==> config.mk <==
export PLATFORM = ihp-sg13g2
export DESIGN_NAME = bcd_serial_adder_ctrl
export DESIGN_NICKNAME = d
export VERILOG_FILES = /design/src/rtl/bcd_serial_adder_ctrl.sv
export SDC_FILE = /design/constraint.sdc
export NUM_CORES = 1
export LEC_CHECK = 0
export BUFFER_PORTS_ARGS = -buffer_cell sg13g2_buf_2
export CAP_MARGIN = 30
export CORE_ASPECT_RATIO = 1.25
export CORE_MARGIN = 24
export CORE_UTILIZATION = 30
export DETAILED_ROUTE_END_ITERATION = 7
export PLACE_DENSITY_LB_ADDON = 0.3
export SYNTH_ARGS = -nofsm -noshare
export SYNTH_HDL_FRONTEND = slang
export SYNTH_SLANG_ARGS = --single-unit
==> constraint.sdc <==
create_clock -name Clock -period 1.9 [get_ports Clock]
set_clock_uncertainty 0.2 [all_clocks]
set_input_delay 0.19 -clock Clock [delete_from_list [all_inputs] [get_ports Clock]]
set_output_delay 0.19 -clock Clock [all_outputs]
set_load 0.02 [all_outputs]
==> src/rtl/bcd_serial_adder_ctrl.sv <==
// Digit-serial BCD adder: latches two NDIG-digit operands on start, adds one digit per
// cycle from digit 0 upward, then pulses done with S/cout/err held until the next start.
module bcd_serial_adder_ctrl #(
   parameter int unsigned NDIG = 4
) (
   input  logic              Clock,
   input  logic              Reset,
   input  logic              start,
   input  logic [4*NDIG-1:0] A,
   input  logic [4*NDIG-1:0] B,
   input  logic              cin,
   output logic              busy,
   output logic              done,
   output logic [4*NDIG-1:0] S,
   output logic              cout,
   output logic              err
);

   localparam int unsigned IW = (NDIG > 1) ? $clog2(NDIG) : 1;

   typedef enum logic [1:0] {StIdle, StAdd, StDone} state_e;

   state_e            state_q, state_d;
   logic [4*NDIG-1:0] a_q, a_d, b_q, b_d, s_q, s_d;
   logic [IW-1:0]     idx_q, idx_d;
   logic              carry_q, carry_d;
   logic              cout_q, cout_d;
   logic              err_q, err_d;

   logic [3:0] a_dig, b_dig, sum_dig;
   logic [4:0] t;
   logic       dig_carry;

   // Per-digit BCD rule; (t+6) mod 16 equals t[3:0]+6 in 4 bits for any t < 32.
   always_comb begin
      a_dig = a_q[{idx_q, 2'b00} +: 4];
      b_dig = b_q[{idx_q, 2'b00} +: 4];
      t     = 5'(a_dig) + 5'(b_dig) + 5'(carry_q);
      if (t > 5'd9) begin
         sum_dig   = t[3:0] + 4'd6;
         dig_carry = 1'b1;
      end else begin
         sum_dig   = t[3:0];
         dig_carry = 1'b0;
      end
   end

   always_comb begin
      state_d = state_q;
      a_d     = a_q;
      b_d     = b_q;
      s_d     = s_q;
      idx_d   = idx_q;
      carry_d = carry_q;
      cout_d  = cout_q;
      err_d   = err_q;
      case (state_q)
         StIdle: begin
            if (start) begin
               a_d     = A;
               b_d     = B;
               carry_d = cin;
               idx_d   = '0;
               err_d   = 1'b0;
               state_d = StAdd;
            end
         end
         StAdd: begin
            s_d[{idx_q, 2'b00} +: 4] = sum_dig;
            carry_d = dig_carry;
            err_d   = err_q | (a_dig > 4'd9) | (b_dig > 4'd9);
            if (idx_q == IW'(NDIG - 1)) begin
               cout_d  = dig_carry;
               state_d = StDone;
            end else begin
               idx_d = idx_q + 1'b1;
            end
         end
         StDone:  state_d = StIdle;
         default: state_d = StIdle;
      endcase
   end

   always_ff @(posedge Clock or posedge Reset) begin
      if (Reset) begin
         state_q <= StIdle;
         a_q     <= '0;
         b_q     <= '0;
         s_q     <= '0;
         idx_q   <= '0;
         carry_q <= 1'b0;
         cout_q  <= 1'b0;
         err_q   <= 1'b0;
      end else begin
         state_q <= state_d;
         a_q     <= a_d;
         b_q     <= b_d;
         s_q     <= s_d;
         idx_q   <= idx_d;
         carry_q <= carry_d;
         cout_q  <= cout_d;
         err_q   <= err_d;
      end
   end

   assign busy = (state_q != StIdle);
   assign done = (state_q == StDone);
   assign S    = s_q;
   assign cout = cout_q;
   assign err  = err_q;

endmodule
==> summary.txt, run 1 <==
Placement
  – Placed Cells: 417
  – Post-place setup slack: -0.07699 ns
  – Placed instance area: 0.006688 mm^2
  – Gpl congestion: 0.5221
  – Hpwl dp: 9.894 mm
  – PortBufs: 55

Setup path
  – Crit Path Max Fanout: 5
  – CP delay by family, top: multiplexers
  – CP Data Arrival Time: 1.75 ns
  – Buffer and inverter count on the worst path: 3
  – Critical Path RT: 1.75 ns
  – Crit path top cell by count: buf_8
  – Largest stage delay on the critical path: 0.29 ns
  – Crit. End Element: register
  – Crit path cell chain: buf_8 > mux4_1 > xor2_1 > buf_2 > buf_8 > or3_1 > mux2_1 > a21o_2 > a221oi_1 > nor3_1
  – Crit path kind: reg2reg
  – CP startpoint kind: register
  – Slowest CP cell: mux4_1

Floorplan
  – Tapcells: 0
  – Die W: 170.5 um
  – Core ar.: 0.01804 mm^2
  – Die area: 0.03427 mm^2
  – Row Count: 39
  – Starting Density: 31.16%
  – Die Span Y: 201.1 um
  – Ports: 56

STA
  – Max-fanout violation count: 0
  – Final max-slew violation count: 0
  – Tmin final: 1.895 ns
  – Slew headroom: 84.91%
  – Final setup vio count: 0
  – Setup ws final: 0.004776 ns
  – Worst slew pin tran: 0.3783 ns
  – Fmax: 527.6 MHz
  – Hold Fails Final Rpt: 0
  – RSZ-0062 raised after global routing: yes
  – Final Cycle Share: 99.75%

Final layout
  – Area Growth Syn to Fin: 33.40%
  – Final #Nets: 500
  – Multi-input logic area: 0.002635 mm^2
  – Reg area: 0.002698 mm^2
  – Final Util: 41.57%
  – Filler cells: 1,105
  – Final Non-Filler Cells: 463
  – Share of cells above drive strength 1: 23.33%
  – N_diodes: 0
  – Final Cell Area: 0.007501 mm^2

Run
  – Maxcap violations: 0

Synth
  – Sequential area share after synthesis: 47.92%
  – Post-synthesis cell type count: 31
  – Cell Area, Synth: 0.005623 mm^2
  – Yosys reg bits: 55
  – Cells after Synth: 297
  – Post-synth top area cell: dfrbpq_1
  – Syn avg cell area: 18.93 um^2
  – Syn_nets: 333
  – Yosys warns: 1
  – Most common cell in the netlist: dfrbpq_1
  – Synth top area share: 47.92%
  – Top FF cell, synth: dfrbpq_1
  – Synth area leaders: dfrbpq_1 (48%), mux2_1 (14%), mux4_1 (5.4%), o21ai_1 (3.4%), a221oi_1 (3.1%)
  – Commonest cells in the synthesized netlist: dfrbpq_1 (55), mux2_1 (44), nor2_1 (22), o21ai_1 (21), inv_1 (18)

GRT
  – Largest net degree at the start of global routing: 9
  – Congestion Overflow GR: 0
  – GRT Overall Usage: 5.095%
  – First-pass GRT wire length: 19.74 mm
  – Initial antenna violation count: 0
  – Vias in the first global route: 3,051

Clock network
  – Clk buf depth: 2
  – Clock Latency Late Sink: 0.18 ns
  – CTS tree: built
  – H-Tree Depth: 3
  – CTS clk-pin slew, worst paths: 0.03 ns
  – Clock Tree Root: buf_8
  – CTS buffer count: 9
  – Clock sinks: 55

Drt
  – DR pass1 iterations: 4
  – Routed Metal3 length: 5.676 mm
  – Wire per inst: 27.09 um
  – WL Metal2: 6.303 mm
  – DR iter-0 viols: 150
  – Final wirelength: 12.54 mm
  – Post-DRT Antenna Nets: 0
  – DR vias/cell: 6.143
  – DRC viols: 0
  – Via count: 2,844
  – Metal4 routed WL: 564 um

Status
  – Outcome: finished, final reports clean

Worst hold path
  – Hold Path Class: in2reg
## routing by layer
layer,track usage [%],share of wire [%]
Metal4,0.1995,4.5
Metal2,12.55,50
Metal3,8.127,45
Metal5,0,0
## through the flow
| step | setup TNS (ns) | hold slack (ns) |
|---|---|---|
| 2_1_floorplan | 0 | 0.09262 |
| 3_3_place_gp | -0.03798 | 0.09419 |
| 5_1_grt | -0.7257 | 0.001256 |
| 4_1_cts | 0 | 0.0004002 |
| 6_report | 0 | 0.01424 |
| 3_5_place_dp | -0.5513 | 0.09138 |
## state kept, by name (all words and copies together), names as in the netlist
| register | cells |
|---|---|
| S | 16 |
| carry_q | 1 |
| cout | 1 |
| a_q | 16 |
| b_q | 16 |
| state_q | 2 |
| idx_q | 2 |
| err | 1 |
## logic make-up after synthesis
family                 synth area share [%]
AO/OA/AOI/OAI                         11.71
XOR/XNOR                              1.291
buffers and inverters                 5.421
flip-flops                            47.92
multiplexers                          19.62
AND/OR/NAND/NOR                       14.04
## final timing paths
kind / startpoint / endpoint / slack [ns] / depth (start not counted)
setup / recovery: idx_q[1] / S[6] / 0.005 / 10
hold / removal: A[12] / a_q[12] / 0.01 / 2
setup reg to reg: idx_q[1] / S[6] / 0.005 / 10
hold reg to reg: S[7] / S[7] / 0.10 / 2
max in group asynchronous: Reset / S[11] / 0.91 / 5
min in group asynchronous: Reset / a_q[6] / 0.06 / 2
## area by class of cell
cell class,count,share of cell area (%)
Sequential cell,55,35.97
Multi-Input combinational cell,206,35.12
Inverter,18,1.306
Clock inverter,1,0.07257
Clock buffer,9,2.830
Timing Repair Buffer,174,24.70
## repair_timing
item / in CTS / in global routing
endpoints found under the hold margin: 25 / 3
endpoints found under the setup margin: 12 / 14
gates resized for setup: 5 / 7
setup buffers: 3 / 5
hold buffers: 25 / 3
gates cloned: 0 / 0
pin swaps: 3 / 17
## layout by cell type (no fill, tap or decap), types with 7 or more instances in the layout
cell type      synthesis  layout
nand2_1               14      14
nor2_1                22      22
dfrbpq_1              55      53
inv_1                 18      19
and2_1                 7       7
nand3_1                7       7
a21oi_1               14      14
a22oi_1                8       8
a221oi_1              12      12
buf_1                 12      54
nor3_1                11      11
buf_8                  2      18
o21ai_1               21      21
buf_2                  3      76
mux2_1                44      44
buf_4                  0       7
nand4_1                7       7
dlygate4sd3_1          0      28
mux4_1                 8       8
Power of run 1 is not shown: default switching activity piles up to over one toggle a cycle in this logic, so the estimate is an artifact.
==> inputs of run 2 (changes only) <==
--- a/config.mk
+++ b/config.mk
@@ -9,7 +9,7 @@
 export CAP_MARGIN = 30
 export CORE_ASPECT_RATIO = 1.25
 export CORE_MARGIN = 24
-export CORE_UTILIZATION = 30
+export CORE_UTILIZATION = 51
 export DETAILED_ROUTE_END_ITERATION = 7
 export PLACE_DENSITY_LB_ADDON = 0.3
 export SYNTH_ARGS = -nofsm -noshare
==> run 2 against run 1 <==
Compared with the run above: the flow now finishes with violations (negative setup slack); cell area decreased by 0.85%; register-to-register slack barely moved; setup slack worse by 0.011 ns; core utilization rose by 28 points; sequential share of layout area grew 0.31 points; flip-flop and latch count unchanged; maximum frequency is 0.57% lower; final cell count increased by 0.86%; global-route usage is 2.2 points higher; critical path type unchanged; critical endpoint is now S[3].
==> summary.txt, run 2 (same netlist as run 1, synthesis figures left out) <==
Worst hold path
  – Hold Path Class: in2reg
  – Hold path endpoint: carry_q
  – Hold Startpoint: start
  – Hold depth: 3 (+1)

GRT
  – Metal4 usage: 0.5655% (+0.37 points)
  – Gr busiest metal: Metal2
  – Metal3 usage: 10.32% (+2.2 points)
  – Congestion Overflow GR: 0 (unchanged)
  – GRT Overall Usage: 7.245% (+2.2 points)
  – Vias in the first global route: 2,899 (-5.0%)
  – Largest net degree at the start of global routing: 9 (unchanged)
  – Initial antenna violation count: 0 (unchanged)
  – Metal2 GRT Util: 19.25% (+6.7 points)
  – First-pass GRT wire length: 18.74 mm (-5.1%)

Floorplan
  – Ports: 56 (unchanged)
  – Tapcells: 0 (unchanged)
  – Core ar.: 0.01061 mm^2 (-41%)
  – Starting Density: 52.97% (+22 points)
  – Die Span Y: 165.4 um (-18%)
  – Row Count: 30 (-23%)
  – Die area: 0.02347 mm^2 (-32%)
  – Die W: 141.9 um (-17%)

Drt
  – Routed Metal3 length: 4.952 mm (-13%)
  – DR iter-0 viols: 204 (+36%)
  – Final wirelength: 12.45 mm (-0.75%)
  – Post-DRT Antenna Nets: 0 (unchanged)
  – Via count: 2,897 (+1.9%)
  – Wire per inst: 26.66 um (-1.6%)
  – DR vias/cell: 6.203 (+0.99%)
  – Metal4 routed WL: 901 um (+60%)
  – DRC viols: 0 (unchanged)
  – DR pass1 iterations: 4 (unchanged)
  – WL Metal2: 6.592 mm (+4.6%)

STA
  – Setup ws final: -0.006156 ns (-0.01093 ns)
  – Fmax: 524.6 MHz (-0.57%)
  – Max-fanout violation count: 0 (unchanged)
  – Final max-slew violation count: 0 (unchanged)
  – Worst slew pin tran: 0.3179 ns (-0.06041 ns)
  – Tmin final: 1.906 ns (+0.01093 ns)
  – Hold_ws: 0.03510 ns (+0.02086 ns)
  – Final setup vio count: 2 (+2)
  – RSZ-0062 raised after global routing: yes
  – Final Cycle Share: 100.3% (+0.58 points)
  – Slew headroom: 87.32% (+2.4 points)
  – Hold Fails Final Rpt: 0 (unchanged)

Clock network
  – CTS tree: built
  – CTS buffer count: 9 (unchanged)
  – Clock Latency Late Sink: 0.24 ns (+0.06 ns)
  – CTS clk-pin slew, worst paths: 0.05 ns (+0.02 ns)
  – H-Tree Depth: 3 (unchanged)
  – Clk buf depth: 2 (unchanged)
  – Clock sinks: 55 (unchanged)
  – Clock Tree Root: buf_4

Setup path
  – CP Data Arrival Time: 1.82 ns (+0.07 ns)
  – CP startpoint kind: register
  – Crit. End Element: register
  – Slowest CP cell: mux4_1
  – Reg-to-reg endpoint: S[3]
  – Crit Path Max Fanout: 6 (+1)
  – Worst reg-to-reg setup slack: -0.006 ns (about the same)
  – Crit path kind: reg2reg
  – Critical Path RT: 1.81 ns (+0.06 ns)
  – Crit path top cell by count: buf_2
  – Largest stage delay on the critical path: 0.32 ns (+0.03 ns)
  – Reg2reg path depth: 9 (-1)
  – Crit path cell chain: mux4_1 > xor2_1 > buf_2 > nand4_1 > nand3_1 > a221oi_1 > buf_2 > and4_1 > a22oi_1
  – Worst r2r src: idx_q[1]

Final layout
  – Final #Nets: 504 (+0.80%)
  – N_diodes: 0 (unchanged)
  – Most frequent cells in the layout: buf_2 (78), buf_1 (59), dfrbpq_1 (53), mux2_1 (44), dlygate4sd3_1 (33)
  – Most common cell after layout, fill and taps aside: buf_2
  – Share of cells above drive strength 1: 24.20% (+0.87 points)
  – Area Growth Syn to Fin: 32.27%

Status
  – Failing checks: negative setup slack
  – Outcome: finished with violations

Placement
  – PortBufs: 55 (unchanged)
  – Gpl congestion: 0.5212 (-0.17%)
  – Hpwl dp: 9.111 mm (-7.9%)

Run
  – Maxcap violations: 0 (unchanged)
run 2: changes by cell type in the layout (fill, tap and decap cells not counted), moves of 5 or more:
cell / delta
buf_1: +5
dlygate4sd3_1: +5
buf_8: -15
buf_4: +7
run 2: what timing repair did:
item	CTS	global route
setup buffers	2	19
pin swaps	2	25
resized for setup	5	25
setup endpoints to repair	13	14
hold buffers	33	0
endpoints found under the hold margin	33	0
run 2: worst max-delay path by stage:
stage | startpoint | to | slack (ns) | cells past startpoint
finish | idx_q[1] | S[3] | -0.006 | 9
global route | idx_q[1] | S[15] | -0.11 | 10
CTS | idx_q[0] | S[15] | 0.002 | 10
detailed placement | idx_q[0] | S[3] | -0.12 | 11
global placement | idx_q[0] | S[3] | -0.02 | 11
floorplan | idx_q[0] | S[15] | 0.05 | 8
run 2: metrics by stage:
stage                     setup TNS, ns  utilization (%)  worst slack [ns]  instance area [um^2]  instances
after floorplan                       0                -           0.04505                  5623        297
after global placement         -0.09123            61.11          -0.01683                  6486        404
after detailed placement        -0.7384            61.11           -0.1171                  6486        404
after CTS                             0            67.78          0.001880                  7194        449
after global routing            -0.8207            70.07           -0.1065                  7437        467
final                         -0.008731            70.07         -0.006156                  7437        467
run 2: routing by layer:
metal | vias to the layer above | part of all wire, %
Metal1 | 1484 | -
Metal4 | 4 | 7.2
Metal5 | - | 0.032
Metal3 | 140 | 40
Metal2 | 1269 | 53
run 2: layout make-up:
cell class	count	area [um^2]
clock buffers	9	130.6
clock inverters	1	5.443
fillers	462	3177
inverters	18	97.98
multi-input cells	206	2687
flip-flops and latches	55	2698
repair buffers	178	1818
run 2: worst max-delay path, delay by kind of cell (launching register included):
family / cells / cell delay, ns
compound gates: 2 / 0.27
xor+xnor: 1 / 0.16
buf+inv: 2 / 0.27
flops: 1 / 0.25
mux: 1 / 0.32
simple gates: 3 / 0.33
Power of run 2 is left out for the same reason.
==> inputs of run 3 (changes only) <==
--- a/config.mk
+++ b/config.mk
@@ -5,11 +5,12 @@
 export SDC_FILE = /design/constraint.sdc
 export NUM_CORES = 1
 export LEC_CHECK = 0
+export ABC_CLOCK_PERIOD_IN_PS = 1900
 export BUFFER_PORTS_ARGS = -buffer_cell sg13g2_buf_2
 export CAP_MARGIN = 30
 export CORE_ASPECT_RATIO = 1.25
 export CORE_MARGIN = 24
-export CORE_UTILIZATION = 51
+export CORE_UTILIZATION = 45
 export DETAILED_ROUTE_END_ITERATION = 7
 export PLACE_DENSITY_LB_ADDON = 0.3
 export SYNTH_ARGS = -nofsm -noshare
==> run 3 against run 2 <==
Compared with the run above: the run now ends clean; core utilization decreased by 8.0 points; global-route usage shrank 0.97 points; setup slack improved by 0.0073 ns; wire length fell by 2.3%; count of clock-buffer cells in the layout unchanged; worst hold slack better by 0.0023 ns; first-iteration DRC count down 32%; die area grew 9.1%; final cell count increased by 2.4%; cell area increased by 0.73%; register-to-register slack about the same.
==> summary.txt, run 3 (same netlist as run 1, synthesis figures left out) <==
Status
  – Outcome: finished, final reports clean

Drt
  – Uppermost layer routed: Metal5
  – DR pass1 iterations: 4 (unchanged)
  – Post-DRT Antenna Nets: 0 (unchanged)
  – Wire per inst: 25.45 um (-4.5%)
  – Metal4 routed WL: 869 um (-3.6%)
  – DR iter-0 viols: 138 (-32%)
  – Final wirelength: 12.17 mm (-2.3%)
  – Via count: 2,898 (+0.035%)
  – Routed Metal3 length: 5.002 mm (+1.0%)
  – DRC viols: 0 (unchanged)
  – DR vias/cell: 6.063 (-2.3%)
  – WL Metal2: 6.277 mm (-4.8%)

STA
  – Setup ws final: 0.001192 ns (+0.007348 ns)
  – Final max-slew violation count: 0 (unchanged)
  – RSZ-0062 raised after global routing: yes
  – Tmin final: 1.899 ns (-0.007348 ns)
  – Hold Fails Final Rpt: 0 (unchanged)
  – Final setup vio count: 0 (-2)
  – Slew headroom: 87.00% (-0.32 points)
  – Fmax: 526.6 MHz (+0.39%)
  – Final Cycle Share: 99.94% (-0.39 points)
  – Max-fanout violation count: 0 (unchanged)
  – Setup tns final: 0 ns (+0.008731 ns)
  – Worst slew pin tran: 0.3259 ns (+0.008075 ns)

Setup path
  – Crit path top cell by count: buf_1
  – Crit path kind: reg2reg
  – Critical Path RT: 1.82 ns (about the same)
  – Slowest CP cell: mux4_1
  – Buffer and inverter count on the worst path: 3 (+1)
  – Crit Path Max Fanout: 6 (unchanged)
  – CP Data Arrival Time: 1.82 ns (about the same)
  – Crit. End Element: register
  – Largest stage delay on the critical path: 0.32 ns (about the same)
  – CP delay by family, top: multiplexers
  – CP startpoint kind: register
  – Crit path cell chain: mux4_1 > xnor2_1 > buf_1 > buf_1 > nand4_1 > nand3_1 > a221oi_1 > buf_2 > and4_1 > a22oi_1

Clock network
  – Clk buf depth: 2 (unchanged)
  – H-Tree Depth: 3 (unchanged)
  – CTS buffer count: 9 (unchanged)
  – Clock sinks: 55 (unchanged)
  – Clock Tree Root: buf_4
  – Clock Latency Late Sink: 0.23 ns (about the same)
  – CTS tree: built
  – CTS clk-pin slew, worst paths: 0.05 ns (about the same)

Placement
  – PortBufs: 55 (unchanged)
  – Gpl congestion: 0.5379 (+3.2%)
  – Post-place setup slack: -0.02481 ns (+0.09234 ns)
  – Hpwl dp: 9.172 mm (+0.68%)

Final layout
  – Most frequent cells in the layout: buf_2 (87), buf_1 (62), dfrbpq_1 (53), mux2_1 (44), dlygate4sd3_1 (33)
  – Final Util: 62.03% (-8.0 points)
  – N_diodes: 0 (unchanged)
  – Filler cells: 601 (+30%)
  – Most common cell after layout, fill and taps aside: buf_2
  – Final #Nets: 515 (+2.2%)
  – Share of cells above drive strength 1: 23.85% (-0.35 points)
  – Area Growth Syn to Fin: 33.24%

GRT
  – GRT Overall Usage: 6.275% (-0.97 points)
  – Largest net degree at the start of global routing: 9 (unchanged)
  – Vias in the first global route: 2,913 (+0.48%)
  – Congestion Overflow GR: 0 (unchanged)
  – First-pass GRT wire length: 18.45 mm (-1.5%)
  – Initial antenna violation count: 0 (unchanged)

Floorplan
  – Row Count: 32 (+6.7%)
  – Core ar.: 0.01208 mm^2 (+14%)
  – Starting Density: 46.56% (-6.4 points)
  – Die area: 0.02560 mm^2 (+9.1%)
  – Die Span Y: 173.0 um (+4.6%)
  – Tapcells: 0 (unchanged)
  – Die W: 148.0 um (+4.3%)
  – Ports: 56 (unchanged)

Run
  – Maxcap violations: 0 (unchanged)

Worst hold path
  – Hold Path Class: in2reg
## run 3: layer usage
layer	global-route usage, %	vias up
Metal5	0	-
Metal4	0.6639	2
Metal3	9.617	112
Metal2	15.46	1277
Metal1	-	1507
## run 3: cell type report
class / instances / area (um^2) / share of cell area (%)
clock inverters: 1 / 5.443 / 0.07266
flip-flops and latches: 55 / 2698 / 36.01
inverters: 18 / 97.98 / 1.308
repair buffers: 189 / 1907 / 25.45
clock buffers: 9 / 130.6 / 1.744
multi-input cells: 206 / 2653 / 35.41
## run 3: stage by stage
| step | area (um^2) | instances | hold slack, ns |
|---|---|---|---|
| finish | 7492 | 478 | 0.03736 |
| global route | 7492 | 478 | 0.03173 |
| CTS | 7225 | 451 | 0.01408 |
| detailed placement | 6546 | 408 | 0.09106 |
| global placement | 6546 | 408 | 0.09079 |
| floorplan | 5623 | 297 | 0.09262 |
## run 3: worst register-to-register path: stages (launching register included)
cell and delay (ns):
dfrbpq_2 0.24, mux4_1 0.32, xnor2_1 0.17, buf_1 0.10
buf_1 0.08, nand4_1 0.06, nand3_1 0.09, a221oi_1 0.17
buf_2 0.14, and4_1 0.16, a22oi_1 0.06
## run 3: path summary, 6_finish.rpt
kind	from	end	slack, ns	cells after the start
max	idx_q[0]	S[7]	0.001	10
min	start	state_q[0]	0.04	3
max reg2reg	idx_q[0]	S[7]	0.001	10
min reg2reg	S[3]	S[3]	0.10	2
max in group asynchronous	Reset	S[6]	0.98	4
min in group asynchronous	Reset	a_q[13]	0.10	2
## run 3: repair_timing
item                       in CTS  in global routing
resized for setup               2                 15
setup buffers                   0                 29
setup endpoints to repair       8                 13
hold endpoints to repair       33                  0
hold buffers                   33                  0
pin swaps                       1                 25
Power of run 3 is left out for the same reason.
